**src/rtl/display_scan_ctrl.sv**
```systemverilog
// display_scan_ctrl: two-digit 7-segment scan multiplexer with anti-ghost
// blanking, plus a frame-aligned view scheduler. The scheduler shows the
// divider-setting view for a fixed number of frames after the divider code
// changes or force_setting is raised.
module display_scan_ctrl #(
   parameter int unsigned SCAN_DIV     = 12000,
   parameter int unsigned BLANK_CYCLES = 16,
   parameter int unsigned HOLD_FRAMES  = 500
) (
   input  logic       clk,
   input  logic       rst,
   input  logic [1:0] clk_divide_input,
   input  logic       force_setting,
   input  logic [7:0] H_seg_in,
   input  logic [7:0] L_seg_in,
   output logic       view_cs,
   output logic [7:0] seg_out,
   output logic [1:0] dig_sel,
   output logic       frame_tick
);

   localparam int unsigned CNT_W  = (SCAN_DIV > 2) ? $clog2(SCAN_DIV) : 1;
   localparam int unsigned HOLD_W = $clog2(HOLD_FRAMES + 1);

   localparam logic [CNT_W-1:0]  BLANK_LAST = CNT_W'(BLANK_CYCLES - 1);
   localparam logic [CNT_W-1:0]  SHOW_LAST  = CNT_W'(SCAN_DIV - BLANK_CYCLES - 1);
   localparam logic [HOLD_W-1:0] HOLD_INIT  = HOLD_W'(HOLD_FRAMES);
   localparam logic [HOLD_W-1:0] HOLD_ONE   = HOLD_W'(1);

   typedef enum logic [1:0] {
      S_BLANK_H,
      S_SHOW_H,
      S_BLANK_L,
      S_SHOW_L
   } state_t;

   state_t              state_q, state_d;
   logic [CNT_W-1:0]    cnt_q, cnt_d;
   logic [7:0]          seg_out_q, seg_out_d;
   logic [1:0]          dig_sel_q, dig_sel_d;
   logic                frame_tick_q, frame_tick_d;
   logic                view_cs_q, view_cs_d;
   logic                pending_q, pending_d;
   logic [HOLD_W-1:0]   hold_q, hold_d;
   logic [1:0]          div_prev_q, div_prev_d;
   logic                trig;

   // Next-state, next-output and view-scheduler decode. Outputs are decoded
   // from the next state so the output registers line up with state_q.
   always_comb begin
      state_d = state_q;
      cnt_d   = cnt_q + 1'b1;
      unique case (state_q)
         S_BLANK_H: if (cnt_q == BLANK_LAST) begin state_d = S_SHOW_H;  cnt_d = '0; end
         S_SHOW_H:  if (cnt_q == SHOW_LAST)  begin state_d = S_BLANK_L; cnt_d = '0; end
         S_BLANK_L: if (cnt_q == BLANK_LAST) begin state_d = S_SHOW_L;  cnt_d = '0; end
         S_SHOW_L:  if (cnt_q == SHOW_LAST)  begin state_d = S_BLANK_H; cnt_d = '0; end
      endcase

      dig_sel_d = 2'b00;
      seg_out_d = '0;
      unique case (state_d)
         S_SHOW_H: begin dig_sel_d = 2'b01; seg_out_d = H_seg_in; end
         S_SHOW_L: begin dig_sel_d = 2'b10; seg_out_d = L_seg_in; end
         default:  ;
      endcase
      frame_tick_d = (state_d == S_SHOW_L) && (cnt_d == SHOW_LAST);

      // A trigger seen on the frame_tick cycle itself is consumed directly
      // below; pending only carries triggers from earlier in the frame.
      trig       = (clk_divide_input != div_prev_q) | force_setting;
      div_prev_d = clk_divide_input;
      pending_d  = frame_tick_q ? 1'b0 : (pending_q | trig);
      view_cs_d  = view_cs_q;
      hold_d     = hold_q;
      if (frame_tick_q) begin
         if (trig || pending_q) begin
            view_cs_d = 1'b1;
            hold_d    = HOLD_INIT;
         end else if (view_cs_q) begin
            if (hold_q == HOLD_ONE) begin
               view_cs_d = 1'b0;
               hold_d    = '0;
            end else begin
               hold_d = hold_q - 1'b1;
            end
         end
      end
   end

   // State, counters and registered outputs; synchronous reset.
   always_ff @(posedge clk) begin
      if (rst) begin
         state_q      <= S_BLANK_H;
         cnt_q        <= '0;
         seg_out_q    <= '0;
         dig_sel_q    <= 2'b00;
         frame_tick_q <= 1'b0;
         view_cs_q    <= 1'b0;
         pending_q    <= 1'b0;
         hold_q       <= '0;
         div_prev_q   <= clk_divide_input;
      end else begin
         state_q      <= state_d;
         cnt_q        <= cnt_d;
         seg_out_q    <= seg_out_d;
         dig_sel_q    <= dig_sel_d;
         frame_tick_q <= frame_tick_d;
         view_cs_q    <= view_cs_d;
         pending_q    <= pending_d;
         hold_q       <= hold_d;
         div_prev_q   <= div_prev_d;
      end
   end

   assign view_cs    = view_cs_q;
   assign seg_out    = seg_out_q;
   assign dig_sel    = dig_sel_q;
   assign frame_tick = frame_tick_q;

endmodule
```
**config.mk**
```make
export PLATFORM = ihp-sg13g2
export DESIGN_NAME = display_scan_ctrl
export DESIGN_NICKNAME = d
export VERILOG_FILES = /design/src/rtl/display_scan_ctrl.sv
export SDC_FILE = /design/constraint.sdc
export NUM_CORES = 1
export LEC_CHECK = 0
export BUFFER_PORTS_ARGS = -buffer_cell sg13g2_buf_2
export CAP_MARGIN = 10
export CORE_ASPECT_RATIO = 0.7
export CORE_MARGIN = 24
export CORE_UTILIZATION = 40
export DETAILED_ROUTE_END_ITERATION = 8
export PLACE_DENSITY = 0.68
export SYNTH_ARGS = -nofsm -noshare
export SYNTH_HDL_FRONTEND = slang
export SYNTH_SLANG_ARGS = --single-unit
```
**constraint.sdc**
```tcl
create_clock -name clk -period 2.9 [get_ports clk]
set_input_delay 0.145 -clock clk [delete_from_list [all_inputs] [get_ports clk]]
set_output_delay 0.145 -clock clk [all_outputs]
set_load 0.005 [all_outputs]
```
**ihp-sg13g2_excerpts/config.mk**
```make
# From ihp-sg13g2/config.mk (excerpt)
# The design's config.mk overrides what is set with ?=.
export DONT_USE_CELLS += \
sg13g2_lgcp_1 \
sg13g2_sighold \
sg13g2_slgcp_1 \
sg13g2_dfrbp_2
export MIN_ROUTING_LAYER    ?= Metal2
export MAX_ROUTING_LAYER    ?= Metal5
```
**ihp-sg13g2_excerpts/tech.lef**
```lef
# From ihp-sg13g2/lef/sg13g2_tech.lef (excerpt)
LAYER Metal2
  TYPE ROUTING ;
  DIRECTION VERTICAL ;
  PITCH 0.48 ;
  WIDTH 0.20 ;
END Metal2
LAYER Metal3
  TYPE ROUTING ;
  DIRECTION HORIZONTAL ;
  PITCH 0.42 ;
  WIDTH 0.20 ;
END Metal3
LAYER Metal4
  TYPE ROUTING ;
  DIRECTION VERTICAL ;
  PITCH 0.48 ;
  WIDTH 0.20 ;
END Metal4
LAYER Metal5
  TYPE ROUTING ;
  DIRECTION HORIZONTAL ;
  PITCH 0.42 ;
  WIDTH 0.20 ;
END Metal5
# From ihp-sg13g2/lef/sg13g2_stdcell.lef (excerpt)
SITE CoreSite
  CLASS CORE ;
  SIZE 0.48 BY 3.78 ;
END CoreSite
```
**ihp-sg13g2_excerpts/setRC.tcl**
```tcl
# From ihp-sg13g2/setRC.tcl (excerpt)
# Resistance in kohm and capacitance in pF, per um of wire. Final timing uses extracted values instead.
set_layer_rc -layer Metal2 -resistance 2.53519E-03 -capacitance 1.69121E-04
set_layer_rc -layer Metal3 -resistance 1.54329E-03 -capacitance 1.82832E-04
set_layer_rc -layer Metal4 -resistance 6.31424E-04 -capacitance 1.66454E-04
set_layer_rc -layer Metal5 -resistance 6.84051E-04 -capacitance 8.57431E-05
set_wire_rc -signal -resistance 2.07259E-03 -capacitance 1.73072E-04
set_wire_rc -clock -resistance 2.48603E-03 -capacitance 1.44812E-04
```
**ihp-sg13g2_excerpts/cells.lib**
```liberty
/* Parts of the Liberty data used for synthesis and timing (excerpt, values as in the source).
   Cells: for some kinds of gate, the type with the most instances after synthesis (run 1). Some
   cells of the worst setup path after layout (run 1) are included. Delay tables are given for some
   arcs of that path. Everything else is left out. */
/* ihp-sg13g2/lib/sg13g2_stdcell_typ_1p20V_25C.lib */
library (sg13g2_stdcell_typ_1p20V_25C) {
  delay_model : table_lookup;
  capacitive_load_unit (1,pf);
  leakage_power_unit : "1pW";
  time_unit : "1ns";
  voltage_unit : "1V";
  input_threshold_pct_fall : 50;
  input_threshold_pct_rise : 50;
  nom_temperature : 25;
  nom_voltage : 1.2;
  output_threshold_pct_fall : 50;
  output_threshold_pct_rise : 50;
  slew_lower_threshold_pct_fall : 20;
  slew_lower_threshold_pct_rise : 20;
  slew_upper_threshold_pct_fall : 80;
  slew_upper_threshold_pct_rise : 80;
  operating_conditions (sg13g2_stdcell_typ_1p20V_25C) {
    process : 1;
    temperature : 25;
    voltage : 1.2;
  }
  lu_table_template (TIMING_DELAY_7x7ds1) {
    variable_1 : input_net_transition;
    variable_2 : total_output_net_capacitance;
  }
  cell (sg13g2_and2_1) {
    area : 9.072;
    cell_leakage_power : 137.61;
    pin (X) {
      direction : "output";
      function : "(A*B)";
    }
    pin (A) {
      direction : "input";
      capacitance : 0.00254256;
    }
    pin (B) {
      direction : "input";
      capacitance : 0.00253612;
    }
  }
  cell (sg13g2_buf_1) {
    area : 7.2576;
    pin (X) {
      direction : "output";
      function : "A";
      timing () {
        related_pin : "A";
        timing_sense : positive_unate;
        timing_type : combinational;
        cell_rise (TIMING_DELAY_7x7ds1) {
          index_1 ("0.0186, 0.0966, 0.174, 0.3294, 0.6408, 1.263, 2.5074");
          index_2 ("0.001, 0.0234, 0.039, 0.0648, 0.108, 0.18, 0.3");
          values ( \
            "0.0497009, 0.115315, 0.158891, 0.230819, 0.350969, 0.551218, 0.884669", \
            "0.0829743, 0.149228, 0.192875, 0.26469, 0.385024, 0.585176, 0.91895", \
            "0.103788, 0.170779, 0.214343, 0.286279, 0.406452, 0.606907, 0.940268", \
            "0.132908, 0.202704, 0.246186, 0.317797, 0.437829, 0.63809, 0.971759", \
            "0.172056, 0.249008, 0.292117, 0.363637, 0.483223, 0.683356, 1.01661", \
            "0.224761, 0.315172, 0.358203, 0.429152, 0.5489, 0.747993, 1.08054", \
            "0.295565, 0.406667, 0.45348, 0.525325, 0.64542, 0.845755, 1.1786" \
          );
        }
      }
    }
    pin (A) {
      direction : "input";
      capacitance : 0.00226339;
    }
  }
  cell (sg13g2_dfrbpq_1) {
    area : 48.9888;
    cell_leakage_power : 510.516;
    pin (Q) {
      direction : "output";
      function : "IQ";
    }
    pin (CLK) {
      direction : "input";
      capacitance : 0.00276968;
    }
    pin (D) {
      direction : "input";
      capacitance : 0.00141962;
    }
    pin (RESET_B) {
      direction : "input";
      capacitance : 0.00508666;
    }
    ff (IQ,IQN) {
      clear : "RESET_B'";
      clocked_on : "CLK";
      next_state : "D";
    }
  }
  cell (sg13g2_nand4_1) {
    area : 10.8864;
    pin (Y) {
      direction : "output";
      function : "!(A*B*C*D)";
      timing () {
        related_pin : "A";
        timing_sense : negative_unate;
        timing_type : combinational;
        cell_fall (TIMING_DELAY_7x7ds1) {
          index_1 ("0.0186, 0.0966, 0.174, 0.3294, 0.6408, 1.263, 2.5074");
          index_2 ("0.001, 0.0234, 0.039, 0.0648, 0.108, 0.18, 0.3");
          values ( \
            "0.0571422, 0.23621, 0.358715, 0.560983, 0.899797, 1.46363, 2.40448", \
            "0.0832838, 0.269501, 0.392465, 0.595222, 0.934148, 1.49842, 2.43911", \
            "0.101703, 0.302745, 0.426483, 0.629321, 0.968394, 1.53301, 2.47339", \
            "0.128065, 0.362824, 0.492718, 0.69756, 1.03638, 1.60097, 2.54196", \
            "0.166688, 0.458366, 0.607765, 0.829731, 1.17673, 1.74079, 2.68016", \
            "0.222943, 0.598115, 0.783269, 1.04512, 1.43144, 2.02012, 2.9652", \
            "0.306275, 0.798252, 1.03454, 1.36326, 1.83016, 2.50546, 3.51282" \
          );
        }
      }
    }
    pin (A) {
      direction : "input";
      capacitance : 0.00287103;
    }
    pin (B) {
      direction : "input";
      capacitance : 0.00301034;
    }
    pin (C) {
      direction : "input";
      capacitance : 0.00302907;
    }
    pin (D) {
      direction : "input";
      capacitance : 0.00299934;
    }
  }
  cell (sg13g2_nor2_1) {
    area : 7.2576;
    cell_leakage_power : 82.9235;
    pin (Y) {
      direction : "output";
      function : "!(A+B)";
    }
    pin (A) {
      direction : "input";
      capacitance : 0.00304068;
    }
    pin (B) {
      direction : "input";
      capacitance : 0.00291906;
    }
  }
  cell (sg13g2_nor2b_1) {
    area : 9.072;
    pin (Y) {
      direction : "output";
      function : "!(A+!B_N)";
      timing () {
        related_pin : "B_N";
        timing_sense : positive_unate;
        timing_type : combinational;
        cell_rise (TIMING_DELAY_7x7ds1) {
          index_1 ("0.0186, 0.0966, 0.174, 0.3294, 0.6408, 1.263, 2.5074");
          index_2 ("0.001, 0.0234, 0.039, 0.0648, 0.108, 0.18, 0.3");
          values ( \
            "0.0718906, 0.203199, 0.292994, 0.441362, 0.689935, 1.10338, 1.79305", \
            "0.105429, 0.236985, 0.327056, 0.475574, 0.724119, 1.13847, 1.82787", \
            "0.126989, 0.258726, 0.348764, 0.49739, 0.746092, 1.15988, 1.85035", \
            "0.15766, 0.290193, 0.380441, 0.529099, 0.777586, 1.19165, 1.88131", \
            "0.199678, 0.335331, 0.425212, 0.574097, 0.822785, 1.23694, 1.92687", \
            "0.257633, 0.399417, 0.489182, 0.638048, 0.887326, 1.3009, 1.99071", \
            "0.33249, 0.488753, 0.578974, 0.728364, 0.977157, 1.39116, 2.08124" \
          );
        }
      }
    }
    pin (A) {
      direction : "input";
      capacitance : 0.00292348;
    }
    pin (B_N) {
      direction : "input";
      capacitance : 0.00226593;
    }
  }
  cell (sg13g2_o21ai_1) {
    area : 9.072;
    cell_leakage_power : 126.64;
    pin (Y) {
      direction : "output";
      function : "!((A1+A2)*B1)";
    }
    pin (A1) {
      direction : "input";
      capacitance : 0.00337155;
    }
    pin (A2) {
      direction : "input";
      capacitance : 0.0033406;
    }
    pin (B1) {
      direction : "input";
      capacitance : 0.00320963;
    }
  }
}
```
# [Word-level counts from Yosys, hierarchy flattened]
# Index checks and enable logic that the tools add are counted.
[totals] ff_bits=40 elab_cells=47
[op_classes] n_addsub=2 eq_ne=10 n_mux=16 bitwise_logic=2 reduce_logical=8
[op_table] cell="14-bit == test, second input constant" count=2
[op_table] cell="14-bit 2-to-1 mux" count=2
[op_table] cell="14-bit one-hot mux with 2 select lines" count=1
[op_table] cell="9-bit 2-to-1 mux" count=3
[op_table] cell="8-bit one-hot mux with 2 select lines" count=1
[op_table] cell="14-bit by 1-bit adder with 14-bit output, second input constant" count=1
[op_table] cell="14-bit by 4-bit == test with 1-bit output, second input constant" count=1
[op_table] cell="9-bit by 1-bit == test with 1-bit output, second input constant" count=1
[op_table] cell="9-bit by 1-bit subtractor with 9-bit output, second input constant" count=1
[op_table] cell="2-bit 2-to-1 mux" count=4
[op_table] cell="2-bit one-hot mux with 4 select lines" count=1
[op_table] cell="2-bit == test, second input constant" count=3
[op_table] cell="2-bit OR reduction" count=3
[op_table] cell="2-bit by 1-bit == test with 1-bit output, second input constant" count=2
[op_table] cell="2-bit one-hot mux with 2 select lines" count=1
[op_table] cell="1-bit 2-to-1 mux" count=3
[op_table] cell="2-bit zero test" count=1
[op_table] cell="2-bit != test" count=1
[op_table] cell="1-bit OR" count=2
[op_table] cell="2-bit AND reduction" count=1
[op_table] cell="2-bit nonzero test" count=1
[op_table] cell="1-bit logical AND" count=1
[op_table] cell="1-bit logical OR" count=1

# [Depth between registers and ports, before layout]
# Gate-level depths: netlist (run 1).
[logic_depth] depth_word=5 ltp_mapped=6

# [Worst setup path before layout (run 1)]
# Ideal clock, no wire load.
[synth_path] path_kind="flip-flop to flip-flop" from="reg cnt_q[2]" to="reg dig_sel_q[1] (netlist: dig_sel[1])" setup_ps=118 t_arrival_ps=930 t_required_ps=2782 path_slack_ps=1852 path_stages_with_launch=7 period_less_slack_ps=1048 cell_sequence="dfrbpq_1 -> and4_1 -> buf_8 -> nand4_1 -> a221oi_1 -> buf_2 -> and2_1"
[synth_between] elab_chain_cells=5 elab_cells_between_ends=10 cone_classes="4 x eq/ne; 6 x mux"
[synth_lines] item="start, declared" line_no="38" source="logic [CNT_W-1:0] cnt_q, cnt_d;"
[synth_lines] item="start signal, assigned" line_no="105" source="cnt_q <= cnt_d;"
[synth_lines] item="14-bit == test / 14-bit by 4-bit == test with 1-bit output (equally long branches)"
[synth_lines] item="2-bit 2-to-1 mux, on equally long branches"
[synth_lines] item="2-bit one-hot mux with 4 select lines *" line_no="53" source="unique case (state_q)"
[synth_lines] item="2-bit == test / 2-bit by 1-bit == test with 1-bit output (equally long branches)" line_no="62" source="unique case (state_d)"
[synth_lines] item="2-bit one-hot mux with 2 select lines *" line_no="62"
[synth_lines] item="end signal, assigned" line_no="107" source="dig_sel_q <= dig_sel_d;"
[synth_lines] item="end, declared" line_no="40" source="logic [1:0] dig_sel_q, dig_sel_d;"
# Mark *: on every way between the ends. The rest lies on a longest branch, timed or not.
# A chain may end at the register's enable or synchronous reset.

# [Final worst setup path (run 1)]
[layout_path] from="reg cnt_q[1]" to="reg dig_sel_q[0] (netlist: dig_sel[0])"
# Same word-level chain as after synthesis.

# [Use of the excerpt's cells after synthesis (run 1)]
[synth_cell_usage] cell_type="dfrbpq_1" count=40 area_um2=1959.6
[synth_cell_usage] cell_type="nor2_1" count=23 area_um2=166.9
[synth_cell_usage] cell_type="o21ai_1" count=13 area_um2=117.9
[synth_cell_usage] cell_type="and2_1" count=10 area_um2=90.7
[synth_cell_usage] cell_type="buf_1" count=6 area_um2=43.5
[synth_cell_usage] cell_type="nand4_1" count=5 area_um2=54.4
[synth_cell_usage] cell_type="nor2b_1" count=5 area_um2=45.4
[synth_cell_usage] cell_type="other types (21)" count=111 area_um2=1295.5
[synth_cell_usage] cell_type="all cells" count=213 area_um2=3774.0

# [Cell delays on the worst setup path of the routed design (run 1)]
# With extracted wires. A load is pins plus wire; the timer also models wire resistance, so a delay can differ from the table's value at that load.
[layout_launch] path_kind="flip-flop to flip-flop" launch_clock_arrival_ns=0.2262
[layout_arcs] cell_type="dfrbpq_1" arc="CLK -> Q" edge_in_out="rise -> rise" wire_delay_in_ns=0.0000 input_transition_ns=0.0388 load_pF=0.0259 cell_delay_ns=0.2383 out_arrival_ns=0.4644
[layout_arcs] cell_type="and4_1" arc="B -> X" edge_in_out="rise -> rise" wire_delay_in_ns=0.0003 input_transition_ns=0.1110 load_pF=0.0342 cell_delay_ns=0.2760 out_arrival_ns=0.7407
[layout_arcs] cell_type="nand4_1" arc="A -> Y" edge_in_out="rise -> fall" wire_delay_in_ns=0.0010 input_transition_ns=0.1548 load_pF=0.0091 cell_delay_ns=0.1681 out_arrival_ns=0.9099
[layout_arcs] cell_type="a221oi_1" arc="B1 -> Y" edge_in_out="fall -> rise" wire_delay_in_ns=0.0001 input_transition_ns=0.1460 load_pF=0.0125 cell_delay_ns=0.2413 out_arrival_ns=1.1513
[layout_arcs] cell_type="buf_1" arc="A -> X" edge_in_out="rise -> rise" wire_delay_in_ns=0.0001 input_transition_ns=0.2157 load_pF=0.0306 cell_delay_ns=0.1991 out_arrival_ns=1.3505
[layout_arcs] cell_type="nor2b_1" arc="B_N -> Y" edge_in_out="rise -> rise" wire_delay_in_ns=0.0003 input_transition_ns=0.1314 load_pF=0.0022 cell_delay_ns=0.1219 out_arrival_ns=1.4727
[layout_capture] t_arrival_ns=1.4727 t_required_ns=3.0062 path_slack_ns=1.5335

==> results.ini, run 1 <==
[job]
drv_cap=0

[finish]
antenna_cells=0
fin_area_mm2=0.00447
multi_input_area_mm2=0.00166
synthToLayoutAreaGrowth_pct=18.4
n_fill_cell=516
fin_nets=317
drive_gt1_frac=0.153
seqCellArea_mm2=0.00196
layout.core_utilization=0.511

[place]
postPlaceCellArea_mm2=0.00430
place_ws_ns=1.54
dp_hpwl_um=4830
numPortBuffers=32
gp_congestion=0.497

[timing]
finalHoldViolations=0
timing.final.ws_setup_ns=1.53
tns_ns=0
fin_skew_ns=0.00717
setup_viol=0
rsz0062_at_grt=no
tightest_slew_ns=0.297
fin_crit_ns=1.37
final.period_utilization=0.471
drv_fanout=0
relSlewSlack=0.882
fmax_mhz=732
finalMaxSlewViolations=0

[global_route]
grt_pass1_vias=1680
grt_overflow=0
grt_pass1_wl_um=9990
antenna_found_initial=0
grt_max_degree=9
grtUsageTotal=0.0426

[drt]
vias=1606
viasPerCell=5.46
wire_per_inst_um=21.4
ant_nets=0
drt-initial-drc-count=70
drc=0
first_pass_iters=4
wl_um=6290

[logic_synthesis]
yosysUniqueCellTypes=28
netlist_area_mm2=0.00377
synth_ff_type=dfrbpq_1
synth_area_per_cell_um2=17.7
yosys-top-cells-area=dfrbpq_1 (52%), nor2_1 (4.4%), mux2_1 (3.8%)
synth_top_area_share=0.519
ys_ff_latch=40
ys_top_cells_by_count=dfrbpq_1 (40), nor2_1 (23), o21ai_1 (13)
synth_most_common_cell=dfrbpq_1
yosysSeqAreaShare=0.519
ys_warn_count=1
synth_top_cell_by_area=dfrbpq_1
synthCells=213

[worst_setup_path]
reg2reg_depth=5
critPathMaxStageDelay_ns=0.28
r2r_end=dig_sel[0]
setup.worst_path.end_class=flip-flop
criticalPathCategory=flip-flop to flip-flop
required_ns=3.01
r2r_slack_ns=1.53
path_max_fanout=8
start_kind=flip-flop
path_cells=and4_1 -> nand4_1 -> a221oi_1 -> buf_1 -> nor2b_1
critical_path.slowest_cell=and4_1
critPathTopFamily=simple AND/OR/NAND/NOR gates
reg2reg_from=cnt_q[1]
crit_arrival_ns=1.47
critPathBufInv=1

[status]
status=completed

[die]
die_width_um=164
rows=20
dieArea_mm2=0.0212
core-area_mm2=0.00875
ios=33
dieHeight_um=129
initial_core_util=0.432
nWellTaps=0

[power]
ir_drop_v=0.00472
power_density_mw_per_mm2=229
cellLeakagePower_nw=282

[clocking]
cts_tree=done
root_buffer=buf_4
cts_buffers=9
htreeDepth=3
clkTransAtPathRegs_ns=0.04
cts_buffer_depth=2
cts_resized=0
clk_latency_ns=0.23
clock-sinks=40

[hold_path]
min_path_cells=2
hold_class=input port to flip-flop
min-delay-start=rst
min_delay_worst_endpoint=cnt_q[12]

-- power breakdown --
part	internal [mW]	switching, mW
clock network	0.114	0.121
logic	0.0162	0.0192
registers	0.750	0.00349
-- worst register-to-register path, stage by stage (launching register included) --
cell	delay, ns
dfrbpq_1	0.24
and4_1	0.28
nand4_1	0.17
a221oi_1	0.24
buf_1	0.20
nor2b_1	0.12
-- logic make-up after synthesis --
kind of cell / after synthesis / share of synthesized area
compound gates: 22 / 0.0582
xor+xnor: 14 / 0.0538
buf+inv: 17 / 0.0389
flops: 40 / 0.519
mux: 8 / 0.0385
other cells: 1 / 0.00192
simple gates: 111 / 0.289
-- flip-flops by register name, indices dropped and copies added (netlist names) --
register,flops
dig_sel,2
seg_out,8
cnt_q,14
hold_q,9
view_cs,1
frame_tick,1
state_q,2
pending_q,1
div_prev_q,2
-- layout make-up --
class,count,area share
inverters,7,0.00853
flip-flops and latches,40,0.439
clock buffers,9,0.0292
tie cells,40,0.0650
repair buffers,43,0.0869
multi-input cells,155,0.372
-- how the worst max path moves through the flow --
stage,startpoint,end,cells after the start
after floorplan,cnt_q[2],dig_sel[1],6
after global placement,cnt_q[1],dig_sel[0],5
after detailed placement,cnt_q[2],dig_sel[0],5
after CTS,cnt_q[2],dig_sel[0],5
after global routing,cnt_q[2],dig_sel[0],5
final,cnt_q[1],dig_sel[0],5
-- placed cells by master, fill, tap and decap left out --
| cell | instances |
|---|---|
| a21o_1 | 1 |
| a21oi_1 | 5 |
| a221oi_1 | 3 |
| and2_1 | 10 |
| and4_1 | 2 |
| buf_1 | 9 |
| buf_2 | 32 |
| buf_4 | 9 |
| dfrbpq_1 | 40 |
| dlygate4sd3_1 | 2 |
| inv_1 | 7 |
| mux2_1 | 8 |
| nand2_1 | 8 |
| nand2b_1 | 8 |
| nand3_1 | 10 |
| nand3b_1 | 1 |
| nand4_1 | 5 |
| nor2_1 | 23 |
| nor2b_1 | 5 |
| nor3_1 | 9 |
| nor4_1 | 11 |
| nor4_2 | 4 |
| o21ai_1 | 13 |
| or2_1 | 6 |
| or3_1 | 1 |
| or4_1 | 8 |
| tiehi | 40 |
| xnor2_1 | 8 |
| xor2_1 | 6 |
-- stage by stage --
| stage | std cells | power [mW] | hold slack (ns) |
|---|---|---|---|
| finish | 294 | 1.02 | 0.0775 |
| global route | 294 | 1.06 | 0.0706 |
| CTS | 292 | 1.03 | 0.00318 |
| detailed placement | 283 | 0.795 | 0.252 |
| global placement | 283 | 0.794 | 0.251 |
| floorplan | 252 | 0.782 | 0.177 |
-- what timing repair did --
item / 4_1_cts / 5_1_grt
setup endpoints to repair: 0 / 0
setup buffers: 0 / 0
hold buffers: 0 / 2
endpoints found under the hold margin: 0 / 2
-- per-layer routing --
| metal | up-vias | track usage | wire [um] | share of wire |
|---|---|---|---|---|
| Metal5 | - | 0 | 0 | 0 |
| Metal1 | 904 | - | - | - |
| Metal3 | 12 | 0.0749 | 3020 | 0.48 |
| Metal2 | 690 | 0.0980 | 3220 | 0.51 |
| Metal4 | 0 | 0 | 45 | 0.0072 |
Note: power is estimated with default switching activity, not from simulation.
==> run 2, diff against run 1 <==
ABC_AREA = 1   (was unset)
PLACE_DENSITY = 0.71   (was 0.68)
clock period = 1.2 ns   (was 2.9 ns; I/O delays follow)
==> results.ini, run 2 <==
[status]
status=finished, violations left  ; was completed
failed_checks=negative setup slack

[logic_synthesis]
ys_warn_count=1  ; unchanged
synth_comb_area_leader=simple AND/OR/NAND/NOR gates  ; unchanged
yosysUniqueCellTypes=23  ; was 28
yosys.area_share.simple=0.277  ; was 0.289
synth_top_area_share=0.566  ; was 0.519
synth_compound_gate_area_share=0.0818  ; was 0.0582
synthCells=225  ; was 213
synth_mux_area_frac=0  ; was 0.0385
synth_most_common_cell=dfrbpq_1  ; unchanged
synth_ff_type=dfrbpq_1  ; unchanged
yosysSeqAreaShare=0.566  ; was 0.519
yosys-top-cells-area=dfrbpq_1 (57%), nor2_1 (7.8%), nand2_1 (7.3%)  ; was dfrbpq_1 (52%), nor2_1 (4.4%), mux2_1 (3.8%)
ys_top_cells_by_count=dfrbpq_1 (40), nor2_1 (37), nand2_1 (35)  ; was dfrbpq_1 (40), nor2_1 (23), o21ai_1 (13)
yosys.area_share.xor_xnor=0.0168  ; was 0.0538
synth_area_per_cell_um2=15.4  ; was 17.7 um2
netlist_area_mm2=0.00346  ; was 0.00377 mm2
ys_ff_latch=40  ; unchanged
synth_top_cell_by_area=dfrbpq_1  ; unchanged

[die]
dieHeight_um=126  ; was 129 um
die_width_um=159  ; was 164 um
nWellTaps=0  ; unchanged
ios=33  ; unchanged
initial_core_util=0.434  ; was 0.432
core-area_mm2=0.00796  ; was 0.00875 mm2
dieArea_mm2=0.0200  ; was 0.0212 mm2
rows=19  ; was 20

[worst_setup_path]
critPathMaxStageDelay_ns=0.19  ; was 0.28 ns
critPathBufInv=2  ; was 1
r2r_slack_ns=-0.09  ; was 1.53 ns
criticalPathCategory=flip-flop to flip-flop  ; unchanged
required_ns=1.30  ; was 3.01 ns
start_kind=flip-flop  ; unchanged
path_cells=nand2_2 -> nor2_2 -> nand3_1 -> buf_2 -> buf_2 -> and2_1 -> nor3_2 -> nand2_2 -> nor2_2 -> nand3_1 -> nor3_2  ; was and4_1 -> nand4_1 -> a221oi_1 -> buf_1 -> nor2b_1
crit_arrival_ns=1.40  ; was 1.47 ns
path_max_fanout=4  ; was 8
critPathTopFamily=simple AND/OR/NAND/NOR gates  ; unchanged
critical_path.slowest_cell=dfrbpq_2  ; was and4_1
setup.worst_path.end_class=flip-flop  ; unchanged

[timing]
fin_crit_ns=1.29  ; was 1.37 ns
setup_viol=3  ; was 0
drv_fanout=0  ; unchanged
finalHoldViolations=0  ; unchanged
fmax_mhz=773  ; was 732 MHz
tightest_slew_ns=0.181  ; was 0.297 ns
relSlewSlack=0.928  ; was 0.882
fin_skew_ns=0.00823  ; was 0.00717 ns
timing.final.ws_setup_ns=-0.0939  ; was 1.53 ns
rsz0062_at_grt=yes  ; was no
finalMaxSlewViolations=0  ; unchanged
final.period_utilization=1.08  ; was 0.471
hold_slack_ns=0.0203  ; was 0.0775 ns
tns_ns=-0.141  ; was 0 ns

[drt]
drt-initial-drc-count=88  ; was 70
wire_per_inst_um=18.4  ; was 21.4 um
first_pass_iters=4  ; unchanged
wl_metal3_um=3090  ; was 3020 um
viasPerCell=4.77  ; was 5.46
wl_um=6830  ; was 6290 um
wl_metal2_um=3620  ; was 3220 um
vias=1775  ; was 1606
drc=0  ; unchanged
wl_metal4_um=121  ; was 45 um
ant_nets=0  ; unchanged

[power]
p_comb_frac=0.043  ; was 0.035
p_int_mw=2.21  ; was 879 uW
p_switching_uw=359  ; was 144 uW
cellLeakagePower_nw=216  ; was 282 nW
clkPwrFrac=0.251  ; was 0.230
ir_drop_v=0.0102  ; was 0.00472 V
swShare=0.140  ; was 0.141
pwr-share-seq=0.706  ; was 0.736
power_density_mw_per_mm2=518  ; was 229 mW/mm2

[finish]
fin_nets=388  ; was 317
antenna_cells=0  ; unchanged
synthToLayoutAreaGrowth_pct=43.4  ; was 18.4%
regMostFlops=cnt_q  ; unchanged
final_common_cell=buf_1
layout_common_cells=buf_1 (46), tiehi (40), buf_2 (37), dfrbpq_1 (32)  ; was dfrbpq_1 (40), tiehi (40), buf_2 (32), nor2_1 (23), o21ai_1 (13)
drive_gt1_frac=0.250  ; was 0.153
n_fill_cell=422  ; was 516
largest_reg_flops=14  ; unchanged

[job]
drv_cap=0  ; unchanged

[place]
gp_congestion=0.535  ; was 0.497
dp_hpwl_um=4790  ; was 4830 um
numPortBuffers=32  ; unchanged

[global_route]
grt_pass1_vias=1819  ; was 1680
grtUsageTotal=0.0470  ; was 0.0426
grt_pass1_wl_um=10600  ; was 9990 um
grt_overflow=0  ; unchanged
antenna_found_initial=0  ; unchanged
grt_max_degree=9  ; unchanged

[hold_path]
hold_class=input port to flip-flop  ; unchanged

[clocking]
clock-sinks=40  ; unchanged
cts_buffers=9  ; unchanged
cts_buffer_depth=2  ; unchanged
clk_latency_ns=0.23  ; about the same
htreeDepth=3  ; unchanged
cts_tree=done  ; unchanged
root_buffer=buf_4  ; unchanged
clkTransAtPathRegs_ns=0.04  ; about the same

run 2: cell families (layout without fill, tap and decap cells):
logic type                Yosys count  count (layout)
other                               1              40
DFF                                40              40
buffers and inverters              34             142
and+or+nand+nor                   116             116
AOI/OAI and AO/OA                  30              30
xor gates and xnor gates            4               4
run 2: final timing paths:
path | cells after the start | end | start
max reg2reg | 11 | frame_tick | cnt_q[1]
max | 11 | frame_tick | cnt_q[1]
min reg2reg | 2 | hold_q[6] | hold_q[6]
min | 3 | seg_out[0] | L_seg_in[0]
run 2: cell type report:
class	count	area (um2)	area share
Sequential cell	40	1970	0.398
Multi-Input combinational cell	150	1400	0.283
Timing Repair Buffer	94	920	0.185
Clock buffer	16	181	0.0366
Inverter	32	191	0.0384
Tie cell	40	290	0.0585
run 2: worst register-to-register path: stages (launching register included):
cell and delay, ns:
dfrbpq_2 0.19, nand2_2 0.06, nor2_2 0.08, nand3_1 0.11
buf_2 0.11, buf_2 0.08, and2_1 0.08, nor3_2 0.11
nand2_2 0.06, nor2_2 0.06, nand3_1 0.12, nor3_2 0.10
run 2: power groups by stage:
stage                     logic, mW  clock network (mW)  registers [mW]
after CTS                     0.101               0.663            1.81
after global routing          0.122               0.725            1.81
after floorplan              0.0344                   0            1.84
final                         0.110               0.646            1.82
after global placement       0.0681                   0            1.84
after detailed placement     0.0693                   0            1.84
run 2: timing repair:
item | 4_1_cts | 5_1_grt
pin swaps | 13 | 19
hold endpoints to repair | 12 | 1
gates resized for setup | 10 | 31
hold buffers | 16 | 1
endpoints found under the setup margin | 10 | 20
setup buffers | 12 | 12
cloned | 0 | 0
run 2: through the flow:
stage	instances	cell area, um2	power, mW	util	setup WS, ns
2_1_floorplan	264	3750	1.87	-	-0.0332
3_3_place_gp	316	4180	1.90	0.525	-0.0456
3_5_place_dp	316	4180	1.91	0.525	-0.0582
4_1_cts	360	4750	2.58	0.597	-0.0247
5_1_grt	372	4960	2.66	0.623	-0.199
6_report	372	4960	2.57	0.623	-0.0939
run 2: per-layer routing:
| metal | vias up | track usage | share of wire |
|---|---|---|---|
| Metal1 | 999 | - | - |
| Metal2 | 748 | 0.113 | 0.53 |
| Metal3 | 28 | 0.0794 | 0.45 |
| Metal4 | 0 | 0 | 0.018 |
| Metal5 | - | 0 | 0 |
==> run 3, diff against run 2 <==
==> constraint.sdc (replaced) <==
create_clock -name clk -period 1.2 [get_ports clk]
set_input_delay 0.18 -clock clk [delete_from_list [all_inputs] [get_ports clk]]
set_output_delay 0.18 -clock clk [all_outputs]
set_load 0.005 [all_outputs]
==> results.ini, run 3 (synthesized netlist as in run 2, its figures left out) <==
[timing]
final.period_utilization=1.02  ; was 1.08
relSlewSlack=0.932  ; was 0.928
tightest_slew_ns=0.170  ; was 0.181 ns
fin_crit_ns=1.22  ; was 1.29 ns
fmax_mhz=819  ; was 773 MHz
rsz0062_at_grt=yes  ; unchanged
finalMaxSlewViolations=0  ; unchanged
hold_slack_ns=0.0523  ; was 0.0203 ns
finalHoldViolations=0  ; unchanged
setup_viol=2  ; was 3
timing.final.ws_setup_ns=-0.0214  ; was -0.0939 ns
drv_fanout=0  ; unchanged
tns_ns=-0.0334  ; was -0.141 ns
fin_skew_ns=0.00744  ; was 0.00823 ns

[die]
dieArea_mm2=0.0200  ; unchanged
ios=33  ; unchanged
initial_core_util=0.434  ; unchanged
die_width_um=159  ; unchanged
rows=19  ; unchanged
core-area_mm2=0.00796  ; unchanged
nWellTaps=0  ; unchanged
dieHeight_um=126  ; unchanged

[clocking]
clkTransAtPathRegs_ns=0.04  ; about the same
clock-sinks=40  ; unchanged
cts_buffers=9  ; unchanged
cts_tree=done  ; unchanged
clk_latency_ns=0.23  ; about the same
htreeDepth=3  ; unchanged
cts_buffer_depth=2  ; unchanged
root_buffer=buf_4  ; unchanged

[power]
cellLeakagePower_nw=233  ; was 216 nW
power_density_mw_per_mm2=564  ; was 518 mW/mm2
ir_drop_v=0.00907  ; was 0.0102 V

[place]
numPortBuffers=32  ; unchanged
dp_hpwl_um=4810  ; was 4790 um
gp_congestion=0.529  ; was 0.535
postPlaceCellArea_mm2=0.00420  ; was 0.00418 mm2

[drt]
drc=0  ; unchanged
wire_per_inst_um=17.9  ; was 18.4 um
viasPerCell=4.79  ; was 4.77
drt-initial-drc-count=58  ; was 88
ant_nets=0  ; unchanged
wl_um=6100  ; was 6830 um
first_pass_iters=4  ; unchanged
vias=1634  ; was 1775

[finish]
fin_nets=357  ; was 388
fin_area_mm2=0.00449  ; was 0.00496 mm2
largest_reg_flops=14  ; unchanged
n_fill_cell=459  ; was 422
final_common_cell=tiehi  ; was buf_1
antenna_cells=0  ; unchanged
synthToLayoutAreaGrowth_pct=29.9  ; was 43.4%
regMostFlops=cnt_q  ; unchanged
drive_gt1_frac=0.196  ; was 0.250
layout_common_cells=tiehi (40), dfrbpq_1 (36), buf_1 (35), nand2_1 (33), buf_2 (33)  ; was buf_1 (46), tiehi (40), buf_2 (37), dfrbpq_1 (32)

[status]
failed_checks=negative setup slack  ; unchanged
status=finished, violations left  ; unchanged

[worst_setup_path]
critPathMaxStageDelay_ns=0.19  ; about the same
path_max_fanout=5  ; was 4
critical_path.slowest_cell=dfrbpq_1  ; was dfrbpq_2
path_cells=nand2_2 -> nor2_2 -> nand3_1 -> buf_4 -> nor3_2 -> nand2_2 -> inv_2 -> nand3_1 -> xnor2_1 -> nor3_2  ; was nand2_2 -> nor2_2 -> nand3_1 -> buf_2 -> buf_2 -> and2_1 -> nor3_2 -> nand2_2 -> nor2_2 -> nand3_1 -> nor3_2
setup.worst_path.end_class=flip-flop  ; unchanged
required_ns=1.30  ; about the same
crit_arrival_ns=1.32  ; was 1.40 ns
reg2reg_depth=10  ; was 11
start_kind=flip-flop  ; unchanged
criticalPathCategory=flip-flop to flip-flop  ; unchanged

[global_route]
grtUsageTotal=0.0428  ; was 0.0470
antenna_found_initial=0  ; unchanged
grt_overflow=0  ; unchanged
grt_pass1_vias=1683  ; was 1819
grt_pass1_wl_um=9680  ; was 10600 um
grt_max_degree=9  ; unchanged

[hold_path]
min_path_cells=1  ; was 3
hold_class=input port to flip-flop  ; unchanged

[job]
drv_cap=0  ; unchanged

## run 3: what timing repair did
action	in CTS	in global routing
pin swaps	2	7
hold buffers	0	0
resized for setup	2	13
setup buffers	1	5
setup endpoints to repair	10	18
## run 3: power by group
part           internal (mW)  switching [mW]
Sequential              1.81         0.00375
Clock                  0.340           0.307
Combinational         0.0297          0.0430
## run 3: layout make-up
class                      count  area (um2)  area share
clock buffer                  16         181      0.0404
inverter                      32         185      0.0412
multi-input combinational    150        1330       0.296
sequential                    40        1970       0.438
tie                           40         290      0.0646
timing repair buffer          63         541       0.120
## run 3: final timing paths
check / slack, ns / endpoint / startpoint
setup / recovery: -0.02 / frame_tick / cnt_q[2]
hold / removal: 0.05 / div_prev_q[0] / clk_divide_input[0]
setup reg to reg: -0.02 / frame_tick / cnt_q[2]
hold reg to reg: 0.31 / hold_q[3] / hold_q[3]
## run 3: worst max-delay path: cells and delay by family, from the launching register on
| kind | cells | cell delay (ns) |
|---|---|---|
| simple gates | 7 | 0.62 |
| buf+inv | 2 | 0.15 |
| flops | 1 | 0.19 |
| xor+xnor | 1 | 0.14 |
## run 3: routing by layer
metal   share of wire  wire length, um  vias up  GRT usage
Metal1              -                -      932          -
Metal2           0.49             2980      683     0.0938
Metal3           0.50             3060       19     0.0789
Metal4          0.012               71        0          0
Metal5              0                0        -          0
## run 3: through the flow
step | setup WS, ns | cells | total power [mW] | utilization
after floorplan | -0.0332 | 264 | 1.87 | -
after global routing | -0.129 | 341 | 2.62 | 0.564
after global placement | -0.0232 | 319 | 1.90 | 0.528
after CTS | -0.0143 | 336 | 2.55 | 0.553
final | -0.0214 | 341 | 2.53 | 0.564
after detailed placement | -0.0769 | 319 | 1.91 | 0.528
